$ cat config.mk
export PLATFORM = asap7
export DESIGN_NAME = mc_controller
export DESIGN_NICKNAME = d
export VERILOG_FILES = /design/src/rtl/mc_controller.sv
export SDC_FILE = /design/constraint.sdc
export NUM_CORES = 1
export LEC_CHECK = 0
export ABC_AREA = 1
export BUFFER_PORTS_ARGS = -buffer_cell BUFx2_ASAP7_75t_R
export CAP_MARGIN = 15
export CORE_MARGIN = 2
export CORE_UTILIZATION = 56
export CORNER = TC
export CTS_BUF_LIST = BUFx16f_ASAP7_75t_R
export CTS_CLUSTER_SIZE = 28
export DETAILED_ROUTE_END_ITERATION = 10
export PLACE_DENSITY = 0.94
export SLEW_MARGIN = 20
export SYNTH_ARGS = -nofsm -noshare
export SYNTH_HDL_FRONTEND = slang
export SYNTH_SLANG_ARGS = --single-unit
$ cat constraint.sdc
# times in ps, capacitances in fF
create_clock -name clk -period 505 [get_ports clk]
set_input_delay 0 -clock clk [delete_from_list [all_inputs] [get_ports clk]]
set_output_delay 0 -clock clk [all_outputs]
set_load 2 [all_outputs]
$ cat src/rtl/mc_controller.sv
// Multicycle MIPS control unit: a Moore FSM that sequences
// fetch/decode/execute/mem/writeback over one shared memory port.
// Every memory access has a wait-state handshake and a timeout.
//
// Memory handshake, for any request state (FETCH, MEMRD, MEMWR):
//   - mem_req stays high, with stable iord/mem_write, until the cycle in
//     which mem_ready=1. That cycle completes the access.
//   - mem_ready is ignored while mem_req=0.
//   - After MAX_WAIT consecutive not-ready cycles, bus_err pulses, the
//     access is abandoned without any commit, and the FSM returns to FETCH.
module mc_controller #(
    parameter int ALU_CTRL_W = 3,
    parameter int EN_ADDI    = 1,
    parameter int EN_JMP     = 1,
    parameter int MAX_WAIT   = 15
) (
    input  logic                  clk,
    input  logic                  reset,
    input  logic [5:0]            op,
    input  logic [5:0]            funct,
    input  logic                  zero,
    input  logic                  mem_ready,
    output logic                  mem_req,
    output logic                  mem_write,
    output logic                  iord,
    output logic                  ir_write,
    output logic                  pc_en,
    output logic                  reg_write,
    output logic                  reg_dst,
    output logic                  mem_to_reg,
    output logic                  alu_src_a,
    output logic [1:0]            alu_src_b,
    output logic [1:0]            pc_src,
    output logic [ALU_CTRL_W-1:0] alu_ctrl,
    output logic                  illegal,
    output logic                  bus_err,
    output logic [3:0]            state_o
);

    typedef enum logic [3:0] {
        S_FETCH   = 4'd0,
        S_DECODE  = 4'd1,
        S_MEMADR  = 4'd2,
        S_MEMRD   = 4'd3,
        S_MEMWB   = 4'd4,
        S_MEMWR   = 4'd5,
        S_RTYPEEX = 4'd6,
        S_RTYPEWB = 4'd7,
        S_BEQEX   = 4'd8,
        S_ADDIEX  = 4'd9,
        S_ADDIWB  = 4'd10,
        S_JEX     = 4'd11
    } state_t;

    localparam int CW = $clog2(MAX_WAIT + 1);

    localparam logic [ALU_CTRL_W-1:0] ALU_ADD = ALU_CTRL_W'(3'b010);
    localparam logic [ALU_CTRL_W-1:0] ALU_SUB = ALU_CTRL_W'(3'b110);
    localparam logic [ALU_CTRL_W-1:0] ALU_AND = ALU_CTRL_W'(3'b000);
    localparam logic [ALU_CTRL_W-1:0] ALU_OR  = ALU_CTRL_W'(3'b001);
    localparam logic [ALU_CTRL_W-1:0] ALU_SLT = ALU_CTRL_W'(3'b111);

    localparam logic [5:0] OP_RTYPE = 6'b000000;
    localparam logic [5:0] OP_LW    = 6'b100011;
    localparam logic [5:0] OP_SW    = 6'b101011;
    localparam logic [5:0] OP_BEQ   = 6'b000100;
    localparam logic [5:0] OP_ADDI  = 6'b001000;
    localparam logic [5:0] OP_J     = 6'b000010;

    state_t         r_state;
    state_t         w_next;
    logic [CW-1:0]  r_wait;
    logic [CW-1:0]  w_wait_next;
    logic           w_req_state;
    logic           w_timeout;

    assign state_o = r_state;

    // A request state is one that holds mem_req; the timeout fires when this
    // not-ready cycle would bring the wait count up to MAX_WAIT.
    always_comb begin
        w_req_state = (r_state == S_FETCH) || (r_state == S_MEMRD) || (r_state == S_MEMWR);
        w_timeout   = w_req_state && !mem_ready && (r_wait >= CW'(MAX_WAIT - 1));
    end

    // Wait counter: counts stalled request cycles, clears whenever the
    // access completes or is abandoned, and saturates rather than wrapping.
    always_comb begin
        w_wait_next = '0;
        if (w_req_state && !mem_ready && !w_timeout) begin
            w_wait_next = (r_wait == CW'(MAX_WAIT)) ? r_wait : r_wait + CW'(1);
        end
    end

    // State and wait-counter registers.
    always_ff @(posedge clk) begin
        if (reset) begin
            r_state <= S_FETCH;
            r_wait  <= '0;
        end else begin
            r_state <= w_next;
            r_wait  <= w_wait_next;
        end
    end

    // Next-state and output decode; reset forces every output to 0.
    always_comb begin
        w_next     = r_state;
        mem_req    = 1'b0;
        mem_write  = 1'b0;
        iord       = 1'b0;
        ir_write   = 1'b0;
        pc_en      = 1'b0;
        reg_write  = 1'b0;
        reg_dst    = 1'b0;
        mem_to_reg = 1'b0;
        alu_src_a  = 1'b0;
        alu_src_b  = 2'b00;
        pc_src     = 2'b00;
        alu_ctrl   = '0;
        illegal    = 1'b0;
        bus_err    = 1'b0;

        case (r_state)
            S_FETCH: begin
                mem_req   = 1'b1;
                alu_src_b = 2'b01;
                alu_ctrl  = ALU_ADD;
                if (mem_ready) begin
                    ir_write = 1'b1;
                    pc_en    = 1'b1;
                    w_next   = S_DECODE;
                end else if (w_timeout) begin
                    bus_err = 1'b1;
                    w_next  = S_FETCH;
                end
            end
            S_DECODE: begin
                alu_src_b = 2'b11;
                alu_ctrl  = ALU_ADD;
                if (op == OP_LW || op == OP_SW) begin
                    w_next = S_MEMADR;
                end else if (op == OP_RTYPE) begin
                    w_next = S_RTYPEEX;
                end else if (op == OP_BEQ) begin
                    w_next = S_BEQEX;
                end else if (op == OP_ADDI && EN_ADDI != 0) begin
                    w_next = S_ADDIEX;
                end else if (op == OP_J && EN_JMP != 0) begin
                    w_next = S_JEX;
                end else begin
                    illegal = 1'b1;
                    w_next  = S_FETCH;
                end
            end
            S_MEMADR: begin
                alu_src_a = 1'b1;
                alu_src_b = 2'b10;
                alu_ctrl  = ALU_ADD;
                w_next    = (op == OP_SW) ? S_MEMWR : S_MEMRD;
            end
            S_MEMRD: begin
                mem_req = 1'b1;
                iord    = 1'b1;
                if (mem_ready) begin
                    w_next = S_MEMWB;
                end else if (w_timeout) begin
                    bus_err = 1'b1;
                    w_next  = S_FETCH;
                end
            end
            S_MEMWB: begin
                reg_write  = 1'b1;
                mem_to_reg = 1'b1;
                w_next     = S_FETCH;
            end
            S_MEMWR: begin
                mem_req   = 1'b1;
                iord      = 1'b1;
                mem_write = 1'b1;
                if (mem_ready) begin
                    w_next = S_FETCH;
                end else if (w_timeout) begin
                    bus_err = 1'b1;
                    w_next  = S_FETCH;
                end
            end
            S_RTYPEEX: begin
                alu_src_a = 1'b1;
                w_next    = S_RTYPEWB;
                case (funct)
                    6'b100000: alu_ctrl = ALU_ADD;
                    6'b100010: alu_ctrl = ALU_SUB;
                    6'b100100: alu_ctrl = ALU_AND;
                    6'b100101: alu_ctrl = ALU_OR;
                    6'b101010: alu_ctrl = ALU_SLT;
                    default: begin
                        alu_ctrl = ALU_ADD;
                        illegal  = 1'b1;
                        w_next   = S_FETCH;
                    end
                endcase
            end
            S_RTYPEWB: begin
                reg_write = 1'b1;
                reg_dst   = 1'b1;
                w_next    = S_FETCH;
            end
            S_BEQEX: begin
                alu_src_a = 1'b1;
                alu_ctrl  = ALU_SUB;
                pc_src    = 2'b01;
                pc_en     = zero;
                w_next    = S_FETCH;
            end
            S_ADDIEX: begin
                alu_src_a = 1'b1;
                alu_src_b = 2'b10;
                alu_ctrl  = ALU_ADD;
                w_next    = S_ADDIWB;
            end
            S_ADDIWB: begin
                reg_write = 1'b1;
                w_next    = S_FETCH;
            end
            S_JEX: begin
                pc_src = 2'b10;
                pc_en  = 1'b1;
                w_next = S_FETCH;
            end
            default: begin
                illegal = 1'b1;
                w_next  = S_FETCH;
            end
        endcase

        if (reset) begin
            w_next     = S_FETCH;
            mem_req    = 1'b0;
            mem_write  = 1'b0;
            iord       = 1'b0;
            ir_write   = 1'b0;
            pc_en      = 1'b0;
            reg_write  = 1'b0;
            reg_dst    = 1'b0;
            mem_to_reg = 1'b0;
            alu_src_a  = 1'b0;
            alu_src_b  = 2'b00;
            pc_src     = 2'b00;
            alu_ctrl   = '0;
            illegal    = 1'b0;
            bus_err    = 1'b0;
        end
    end

endmodule

==> impl_metrics.sql, run 1 <==
INSERT INTO impl_metrics (metric_group, metric, value, unit) VALUES
('placement', 'globalplace.congestion', '0.498', ''),
('synthesis', 'yosys-top-cells-count', 'INVx1, NOR2x1, AOI21x1, NAND2x1', ''),
('worst_setup_path', 'cp_max_fo', '6', ''),
('placement', 'placedInstanceArea', '19.2', 'um2'),
('synthesis', 'post_synth_fa_ha_maj_area_fraction', '0', ''),
('grt', 'grt_util_m3', '0.119', ''),
('grt', 'gr-usage-m2', '0.110', ''),
('cts', 'cts-hold-fix-buffers', '0', ''),
('timing', 'setup_repair_after_global_routing_missed_its_margin', 'false', ''),
('worst_setup_path', 'worstPathBufferInverterCount', '3', ''),
('synthesis', 'synth-simple-area-share', '0.530', ''),
('worst_hold_path', 'min_path_type', 'input port to flop', ''),
('synthesis', 'ys_warn_count', '1', ''),
('grt', 'grtUsageTotal', '0.0554', ''),
('cts', 'cts.repair.resized', '0', ''),
('synthesis', 'synth_area_per_cell', '0.104', 'um2'),
('worst_setup_path', 'cpMaxStageDelayCell', 'DFFHQNx1', ''),
('cts', 'clock_tree_from_tritoncts', 'built', ''),
('synthesis', 'syn-cell-area', '15.7', 'um2'),
('worst_setup_path', 'crit_path_cells', 'NOR2x1 > INVx1 > NOR2x2 > INVx1 > NOR2x1 > OR3x1 > BUFx2', ''),
('cts', 'clockRootBuffer', 'BUFx16f', ''),
('drt', 'route.vias.total', '1330', ''),
('die', 'chipWidth', '9.30', 'um'),
('synthesis', 'post_synth_num_cell_types', '22', ''),
('finish', 'drive_above_1_share', '0.349', ''),
('drt', 'drc_errors', '0', ''),
('drt', 'routedWlPerCell', '1.71', 'um'),
('flow_run', 'max_cap_viol_count', '0', ''),
('drt', 'vias_per_cell', '5.86', ''),
('synthesis', 'postSynth.topFlopCell', 'DFFHQNx1', ''),
('die', 'floorplan.core_area', '26.9', 'um2'),
('grt', 'first_pass_grt_wire_length', '634', 'um'),
('timing', 'fin_worst_skew', '1.18', 'ps'),
('synthesis', 'yosysMostFrequentCell', 'INVx1', ''),
('outcome', 'status', 'finished, final reports clean', ''),
('die', 'std_cell_rows', '19', ''),
('synthesis', 'synth_nets', '168', ''),
('finish', 'post_layout_cell_count', '227', ''),
('die', 'die_height', '9.30', 'um'),
('synthesis', 'synthDominantCellAreaShare', '0.148', ''),
('power_and_ir_drop', 'report.power.total', '0.0934', 'mW'),
('worst_setup_path', 'timing.critical_path.max_delay_family', 'simple AND/OR/NAND/NOR gates', ''),
('power_and_ir_drop', 'pwr-share-seq', '0.227', ''),
('cts', 'cts.clk_slew.worst_paths', '8', 'ps'),
('drt', 'drt_iter0_markers', '13', ''),
('die', 'floorplan.die_area', '86.5', 'um2'),
('power_and_ir_drop', 'vdd_ir_drop_max', '0.00280', 'V'),
('cts', 'clk_latency', '35', 'ps'),
('power_and_ir_drop', 'power.leakage', '19.2', 'nW'),
('grt', 'overflow', '0', ''),
('synthesis', 'synth_comb_area_leader', 'simple AND/OR/NAND/NOR gates', ''),
('cts', 'postCtsSetupBuffers', '0', ''),
('power_and_ir_drop', 'pwr_density_cell', '4630', 'nW/um2'),
('timing', 'report.final.hold_viol_count', '0', ''),
('synthesis', 'post_synth_xor_area_fraction', '0', ''),
('synthesis', 'synth_compound_area_frac', '0.196', ''),
('synthesis', 'synth-seq-area-share', '0.148', ''),
('timing', 'setup-violations-final', '0', ''),
('cts', 'htree_levels', '1', ''),
('finish', 'final_core_util', '0.750', ''),
('placement', 'dp_hpwl', '330', 'um'),
('synthesis', 'synth_cells', '152', ''),
('worst_setup_path', 'cp-end-kind', 'output pin', ''),
('cts', 'cts.sink_count', '8', ''),
('timing', 'peak_clock_frequency_supported_by_timing', '3.47', 'GHz'),
('worst_setup_path', 'cp-start-kind', 'flop', ''),
('synthesis', 'async_set_or_reset_register_ratio_after_synthesis', '0', ''),
('grt', 'number_of_global_route_vias_before_repair', '1309', ''),
('synthesis', 'synth_seq_cells', '8', ''),
('drt', 'routedLengthm2', '142', 'um'),
('timing', 'worst_slew_margin_rel', '0.728', '');
[worst paths after layout]
| kind | to | depth (start not counted) | slack (ps) | start |
|---|---|---|---|---|
| max | alu_ctrl[1] | 7 | 217 | state_o[1]$_SDFF_PP0_ |
| max reg2reg | r_wait[3]$_SDFFE_PP0N_ | 6 | 252 | state_o[1]$_SDFF_PP0_ |
| min | r_wait[2]$_SDFFE_PP0N_ | 3 | 14 | mem_ready |
| min reg2reg | r_wait[0]$_SDFFE_PP0N_ | 1 | 68 | r_wait[0]$_SDFFE_PP0N_ |
[per-layer routing]
layer,vias to the layer above,share of wire
M1,555,-
M2,681,0.37
M3,71,0.51
M4,23,0.070
M5,0,0.049
M6,0,0
M7,-,0
[power by group through the flow]
| stage | Sequential [mW] | Clock (mW) | Combinational (mW) |
|---|---|---|---|
| final | 0.0212 | 0.0517 | 0.0205 |
| after CTS | 0.0212 | 0.0514 | 0.0206 |
| after floorplan | 0.0213 | 0 | 0.0149 |
| after detailed placement | 0.0215 | 0 | 0.0204 |
| after global routing | 0.0212 | 0.0527 | 0.0214 |
| after global placement | 0.0214 | 0 | 0.0200 |
[logic make-up (layout without fill, tap and decap cells)]
| kind of cell | Yosys count | count (layout) |
|---|---|---|
| AND/OR/NAND/NOR | 80 | 80 |
| AO/OA/AOI/OAI | 28 | 28 |
| buffers and inverters | 36 | 73 |
| flip-flops | 8 | 8 |
[placed cells by master (no fill, tap or decap)]
cell type  count
AO21x1         4
INVx3          1
OA21x2         4
NAND2x2        4
NOR2x2         3
INVx1         26
AND2x2         7
AND3x1         8
NAND2x1       15
AOI21x1       16
AND4x1         5
INVx2          4
INVx4          2
BUFx16f        3
OR3x1          6
NOR3x1         2
OAI21x1        4
NOR3x2         1
NAND3x1        7
BUFx2         37
DFFHQNx1       8
NOR2x1        22
[area by class of cell]
class | instances | area (um2)
flip-flops and latches | 8 | 2.33
clock buffers | 3 | 0.962
well taps | 38 | 1.11
multi-input cells | 108 | 11.4
repair buffers | 37 | 2.70
fillers | 128 | 6.72
inverters | 33 | 1.62
[registers in the layout, summed over array words and instances (netlist names)]
| register | flops |
|---|---|
| r_wait | 4 |
| state_o | 4 |
[metrics by stage]
stage	hold WS (ps)	setup slack (ps)
2_1_floorplan	20.8	279
5_1_grt	15.3	210
3_5_place_dp	48.4	255
6_report	14.0	217
3_3_place_gp	47.0	260
4_1_cts	12.8	219
[worst register-to-register path, delay by kind of cell (launching register included)]
kind	cells	stage delay [ps]
simple gates	4	107
buf+inv	1	15
compound gates	1	36
flops	1	79
(Power assumes the default switching activity.)
==> run 2: changes to the inputs <==
ABC_AREA = 0   (was 1)
CORE_UTILIZATION = 46   (was 56)
PLACE_DENSITY = 0.86   (was 0.94)
clock period = 250 ps   (was 505 ps; I/O delays follow)
==> run 2 against run 1 <==
Sequential share of layout area increased by 0.31 points. Hold slack got worse by 7.3 ps. Design area decreased by 1.4%. Via count increased by 6.7%. Area after synthesis decreased by 14%. Power increased by 100%. Sequential cell count unchanged. Critical endpoint is now reg_write. Setup slack got worse by 220 ps. Wire length increased by 4.6%. Core utilization decreased by 2.5 points.
==> impl_metrics.sql, run 2 <==
INSERT INTO impl_metrics (metric_group, metric, value, unit) VALUES
('outcome', 'status', 'finished, final reports clean', ''),
('finish', 'post-route-cell-area', '19.9', 'um2'),
('worst_setup_path', 'timing.critical_path.max_delay_family', 'simple AND/OR/NAND/NOR gates', ''),
('drt', 'routedLengthm2', '125', 'um'),
('synthesis', 'synth_seq_cells', '8', ''),
('placement', 'placement.setup.worst_slack', '0.877', 'ps'),
('die', 'chipWidth', '9.43', 'um'),
('synthesis', 'synth_area_per_cell', '0.107', 'um2'),
('cts', 'clockRootBuffer', 'BUFx16f', ''),
('worst_setup_path', 'regToRegStartpoint', 'state_o[1]$_SDFF_PP0_', ''),
('finish', 'syn2layout_area_growth', '46.4', '%'),
('worst_setup_path', 'max_stage_delay', '63', 'ps'),
('placement', 'dp_hpwl', '313', 'um'),
('synthesis', 'synth_cells', '127', ''),
('drt', 'detail-route-antenna-nets', '0', ''),
('die', 'die_height', '9.43', 'um'),
('die', 'boundaryPins', '38', ''),
('timing', 'peak_clock_frequency_supported_by_timing', '4.01', 'GHz'),
('worst_setup_path', 'cp_max_fo', '10', ''),
('finish', 'antenna-diode-count', '0', ''),
('flow_run', 'max_cap_viol_count', '0', ''),
('synthesis', 'post_synth_num_cell_types', '31', ''),
('timing', 'setup-violations-final', '0', ''),
('power_and_ir_drop', 'vdd_ir_drop_max', '0.0106', 'V'),
('cts', 'cts.sink_count', '8', ''),
('synthesis', 'synth-seq-area-share', '0.172', ''),
('grt', 'number_of_global_route_vias_before_repair', '1315', ''),
('grt', 'grt_util_m3', '0.124', ''),
('worst_setup_path', 'cp-start-kind', 'flop', ''),
('grt', 'grtUsageTotal', '0.0525', ''),
('timing', 'final_critical_path_time_including_i_o_delays_and_setup', '249', 'ps'),
('worst_setup_path', 'cpMaxStageDelayCell', 'DFFHQNx1', ''),
('drt', 'drc_errors', '0', ''),
('worst_hold_path', 'whs_path_depth', '3', ''),
('grt', 'overflow', '0', ''),
('worst_hold_path', 'hold_path.startpoint', 'reset', ''),
('drt', 'm4RoutedLength', '35', 'um'),
('drt', 'route.vias.total', '1419', ''),
('drt', 'drt_iter0_markers', '29', ''),
('drt', 'vias_per_cell', '6.48', ''),
('placement', 'placedInstanceArea', '17.7', 'um2'),
('synthesis', 'syn-cell-area', '13.6', 'um2'),
('finish', 'most-common-layout-cells', 'BUFx2, BUFx3, INVx1, AND3x1', ''),
('synthesis', 'async_set_or_reset_register_ratio_after_synthesis', '0', ''),
('power_and_ir_drop', 'pwr_density_cell', '9490', 'nW/um2'),
('worst_setup_path', 'crit_path_cells', 'BUFx3 > AND3x2 > AND3x1 > AO21x1 > BUFx2', ''),
('cts', 'clock_tree_from_tritoncts', 'built', ''),
('grt', 'grt_start_max_net_pins', '11', ''),
('grt', 'gr-usage-m2', '0.0918', ''),
('timing', 'report.final.hold_viol_count', '0', ''),
('cts', 'clock_tree.buffer_depth', '2', ''),
('timing', 'fin_worst_skew', '0.939', 'ps'),
('worst_hold_path', 'min_path_type', 'input port to flop', ''),
('worst_setup_path', 'timing.critical_path.required', '250', 'ps'),
('timing', 'final_period_util', '0.997', ''),
('finish', 'finish.net_count', '199', ''),
('timing', 'timing_worst_slew_pin_value', '65.7', 'ps'),
('power_and_ir_drop', 'power.leakage', '22.4', 'nW'),
('placement', 'globalplace.congestion', '0.529', ''),
('cts', 'clk_latency', '34', 'ps'),
('cts', 'cts.clk_slew.worst_paths', '7', 'ps'),
('worst_setup_path', 'worstSetupPathType', 'flop to output pin', ''),
('synthesis', 'synth_top_cell_by_area', 'DFFHQNx1', ''),
('timing', 'setup_repair_after_global_routing_missed_its_margin', 'true', ''),
('power_and_ir_drop', 'report.power.total', '0.189', 'mW'),
('cts', 'cts-buffers-inserted', '3', ''),
('synthesis', 'ys_warn_count', '1', ''),
('grt', 'm4_usage', '0.0169', ''),
('synthesis', 'post_synth_main_area_contributors', 'DFFHQNx1, AND3x1, AND2x2', ''),
('die', 'floorplan.core_area', '27.4', 'um2'),
('cts', 'htree_levels', '1', ''),
('worst_setup_path', 'critPathLaunch', 'state_o[3]$_SDFF_PP0_', ''),
('grt', 'first_pass_grt_wire_length', '617', 'um'),
('worst_setup_path', 'cp-end-kind', 'output pin', ''),
('synthesis', 'yosysMostFrequentCell', 'AND3x1', ''),
('timing', 'setup_slack', '0.768', 'ps'),
('drt', 'routedWlPerCell', '1.85', 'um'),
('die', 'floorplan.die_area', '89.0', 'um2'),
('drt', 'detailroute.wirelength.m3', '224', 'um'),
('placement', 'place.port_buffers', '37', ''),
('worst_setup_path', 'worstPathBufferInverterCount', '2', ''),
('synthesis', 'synth_nets', '143', ''),
('synthesis', 'yosys-top-cells-count', 'AND3x1, AND2x2, INVx1, AO21x1, OA21x2', ''),
('die', 'initial_standard_cell_utilization_of_the_core', '0.495', ''),
('synthesis', 'postSynth.topFlopCell', 'DFFHQNx1', ''),
('synthesis', 'synthDominantCellAreaShare', '0.172', ''),
('timing', 'timing_max_transition_violations_final', '0', ''),
('worst_hold_path', 'worstHoldEndpoint', 'r_wait[3]$_SDFFE_PP0N_', ''),
('drt', 'detailedRoute.firstPassIterationCount', '2', ''),
('worst_setup_path', 'crit_arrival', '249', 'ps'),
('finish', 'drive_above_1_share', '0.558', ''),
('worst_setup_path', 'reg2reg_slack', '11', 'ps'),
('timing', 'worst_slew_margin_rel', '0.795', ''),
('drt', 'postRouteWirelength', '406', 'um'),
('worst_setup_path', 'timing.reg2reg.worst_path_depth', '7', ''),
('die', 'std_cell_rows', '19', ''),
('finish', 'mostFrequentLayoutCell', 'BUFx2', ''),
('grt', 'global_route.peak_usage_layer', 'M3', ''),
('worst_setup_path', 'worstReg2RegEnd', 'state_o[1]$_SDFF_PP0_', '');
run 2: changes by cell type after synthesis, sizes merged, moves of 6 or more:
cell   delta
INV      -17
NAND2    -15
NAND3     -6
AOI21    -14
OA21      +6
AND3      +7
NOR2     -17
AO21      +6
run 2: worst min-delay path: stages:
cell and delay, ps:
BUFx2 13, BUFx2 25, AOI211x1 12
run 2: cell type report:
cell class / instances / area, um2
Inverter: 16 / 0.816
Fill cell: 140 / 7.55
Clock buffer: 3 / 0.962
Multi-Input combinational cell: 96 / 9.86
Timing Repair Buffer: 58 / 4.77
Tap cell: 38 / 1.11
Sequential cell: 8 / 2.36
run 2: cell families (layout without fill, tap and decap cells):
| group | Yosys count | in the layout | synth area share |
|---|---|---|---|
| xor+xnor | 3 | 3 | 0.0365 |
| buf+inv | 23 | 77 | 0.113 |
| flops | 8 | 8 | 0.172 |
| simple gates | 60 | 60 | 0.419 |
| compound gates | 33 | 33 | 0.260 |
run 2: where the power goes:
group	switching (mW)	internal, mW
registers	0.00173	0.0401
logic	0.0218	0.0222
clock network	0.0200	0.0826
total	0.0436	0.145
run 2: how the worst max path moves through the flow:
stage                                  end  slack, ps  depth (start not counted)
global placement    r_wait[2]$_SDFFE_PP0N_          6                          5
floorplan           r_wait[2]$_SDFFE_PP0N_         16                          6
global route                     reg_write         -4                          5
finish                           reg_write        0.8                          5
detailed placement  r_wait[2]$_SDFFE_PP0N_        0.9                          5
CTS                                  pc_en        0.5                          7
run 2: layer usage:
metal | part of all wire | vias to the layer above
M7 | 0 | -
M4 | 0.086 | 35
M1 | - | 563
M6 | 0 | 0
M5 | 0.047 | 0
M3 | 0.55 | 104
M2 | 0.31 | 717
run 2: stage by stage:
step	std cells	hold slack, ps	setup TNS [ps]	util
floorplan	127	-4.31	0	-
global placement	207	26.6	0	0.647
detailed placement	207	26.8	0	0.647
CTS	215	5.77	0	0.705
global route	219	9.82	-9.17	0.725
finish	219	6.70	0	0.725
run 2: repair_timing:
action / in CTS / in global routing
pin swaps: 1 / 4
resized for setup: 8 / 6
endpoints found under the hold margin: 1 / 0
setup buffers: 4 / 4
setup endpoints to repair: 5 / 7
hold buffers: 1 / 0
==> run 3: changes to the inputs <==
RECOVER_POWER = 100   (was unset)
==> run 3 against run 2 <==
Fmax shrank 0.45%. Setup slack lost 1.1 ps. First-iteration DRC count shrank 6.9%. Via count grew 0.56%. Sequential cell count is the same. Highest routed layer unchanged. Sequential power is essentially flat. The run now ends with negative setup slack unresolved. Combinational power is essentially flat. Critical path depth grew 3. Largest power group unchanged. Die area is the same.
==> impl_metrics.sql, run 3 (same netlist as run 2, synthesis figures left out) <==
INSERT INTO impl_metrics (metric_group, metric, value, unit) VALUES
('drt', 'vias_per_cell', '6.52', ''),
('cts', 'clock_tree_from_tritoncts', 'built', ''),
('finish', 'post_layout_cell_count', '219', ''),
('timing', 'final_period_util', '1.00', ''),
('power_and_ir_drop', 'pwr_density_cell', '9510', 'nW/um2'),
('timing', 'worst_slew_margin_rel', '0.796', ''),
('cts', 'htree_levels', '1', ''),
('die', 'std_cell_rows', '19', ''),
('outcome', 'status', 'complete, but fails checks', ''),
('grt', 'grt_start_max_net_pins', '11', ''),
('finish', 'multi_input_logic_area', '9.86', 'um2'),
('finish', 'mostFrequentLayoutCell', 'BUFx2', ''),
('power_and_ir_drop', 'report.power.total', '0.188', 'mW'),
('die', 'floorplan.die_area', '89.0', 'um2'),
('placement', 'place.port_buffers', '37', ''),
('drt', 'drc_errors', '0', ''),
('outcome', 'violations_in_the_final_reports', 'negative setup slack', ''),
('placement', 'place_inst', '207', ''),
('die', 'initial_standard_cell_utilization_of_the_core', '0.495', ''),
('finish', 'finish.net_count', '199', ''),
('die', 'boundaryPins', '38', ''),
('placement', 'dp_hpwl', '313', 'um'),
('worst_setup_path', 'cp-start-kind', 'flop', ''),
('cts', 'clk_latency', '34', 'ps'),
('finish', 'antenna-diode-count', '0', ''),
('cts', 'clockRootBuffer', 'BUFx16f', ''),
('cts', 'clock_tree.buffer_depth', '2', ''),
('finish', 'drive_above_1_share', '0.558', ''),
('timing', 'report.final.hold_viol_count', '0', ''),
('timing', 'setup-violations-final', '1', ''),
('finish', 'final.fill_count', '142', ''),
('timing', 'timing_max_transition_violations_final', '0', ''),
('cts', 'cts.sink_count', '8', ''),
('worst_setup_path', 'reg2reg_slack', '7', 'ps'),
('finish', 'most-common-layout-cells', 'BUFx2, BUFx3, INVx1, AND3x1', ''),
('worst_setup_path', 'worstSetupPathType', 'flop to output pin', ''),
('cts', 'cts-buffers-inserted', '3', ''),
('timing', 'fin_worst_skew', '0.939', 'ps'),
('drt', 'route.vias.total', '1427', ''),
('timing', 'tns', '-0.362', 'ps'),
('grt', 'number_of_global_route_vias_before_repair', '1315', ''),
('timing', 'peak_clock_frequency_supported_by_timing', '3.99', 'GHz'),
('drt', 'routedWlPerCell', '1.86', 'um'),
('worst_hold_path', 'min_path_type', 'input port to flop', ''),
('worst_setup_path', 'cp-end-kind', 'output pin', ''),
('grt', 'grtUsageTotal', '0.0525', ''),
('drt', 'drt_iter0_markers', '27', ''),
('grt', 'first_pass_grt_wire_length', '617', 'um'),
('timing', 'setup_slack', '-0.362', 'ps'),
('timing', 'setup_repair_after_global_routing_missed_its_margin', 'true', ''),
('drt', 'postRouteWirelength', '407', 'um'),
('power_and_ir_drop', 'vdd_ir_drop_max', '0.0106', 'V'),
('worst_setup_path', 'cp_max_fo', '7', ''),
('drt', 'detail-route-antenna-nets', '0', ''),
('die', 'floorplan.core_area', '27.4', 'um2'),
('cts', 'cts.clk_slew.worst_paths', '7', 'ps'),
('timing', 'final_critical_path_time_including_i_o_delays_and_setup', '250', 'ps'),
('placement', 'placedInstanceArea', '17.7', 'um2'),
('grt', 'overflow', '0', ''),
('worst_setup_path', 'crit_arrival', '250', 'ps'),
('power_and_ir_drop', 'power.leakage', '22.2', 'nW'),
('finish', 'syn2layout_area_growth', '45.9', '%'),
('finish', 'seqCellArea', '2.36', 'um2'),
('die', 'die_height', '9.43', 'um'),
('timing', 'timing_worst_slew_pin_value', '65.4', 'ps'),
('flow_run', 'max_cap_viol_count', '0', ''),
('worst_setup_path', 'timing.critical_path.required', '250', 'ps'),
('die', 'chipWidth', '9.43', 'um'),
('finish', 'post-route-cell-area', '19.8', 'um2'),
('drt', 'detailedRoute.firstPassIterationCount', '2', ''),
('finish', 'final_core_util', '0.722', ''),
('placement', 'globalplace.congestion', '0.529', '');
run 3: layer usage:
layer,track usage,wire [um],vias up
M5,0.0180,19,0
M1,-,-,563
M4,0.0169,37,35
M7,0,0,-
M6,0,0,0
M3,0.124,225,107
M2,0.0918,125,722
run 3: through the flow:
| stage | setup slack [ps] | hold slack (ps) |
|---|---|---|
| 3_3_place_gp | 5.64 | 26.6 |
| 5_1_grt | -4.43 | 9.82 |
| 3_5_place_dp | 0.877 | 26.8 |
| 6_report | -0.362 | 6.75 |
| 2_1_floorplan | 16.1 | -4.31 |
| 4_1_cts | 0.497 | 5.77 |
run 3: final cells by class:
type / count / area share
multi-input cells: 96 / 0.498
repair buffers: 58 / 0.237
flip-flops and latches: 8 / 0.119
well taps: 38 / 0.0560
clock buffers: 3 / 0.0486
inverters: 16 / 0.0412
run 3: path summary, 6_finish.rpt:
kind                     startpoint                     end  cells past startpoint
max reg2reg   state_o[1]$_SDFF_PP0_   state_o[1]$_SDFF_PP0_                      7
min reg2reg  r_wait[3]$_SDFFE_PP0N_  r_wait[3]$_SDFFE_PP0N_                      1
max           state_o[1]$_SDFF_PP0_                 illegal                      8
min                           reset  r_wait[3]$_SDFFE_PP0N_                      3
run 3: power by group:
group          total [mW]  switching (mW)  internal, mW
combinational      0.0439          0.0219        0.0220
sequential         0.0418         0.00170        0.0401
clock               0.103          0.0200        0.0826
total               0.188          0.0436         0.145
run 3: repair_timing:
action / 4_1_cts / 5_1_grt
gates resized for setup: 8 / 6
pin swaps: 1 / 4
setup endpoints to repair: 5 / 7
hold endpoints to repair: 1 / 0
setup buffers: 4 / 4
hold buffers: 1 / 0
run 3: critical path: stages (launching register included):
cell,delay [ps]
DFFHQNx2,66
BUFx2,30
INVx4,8
BUFx4f,20
NAND2x1,10
AO21x1,22
AO21x1,22
AOI21x1,13
BUFx3,22
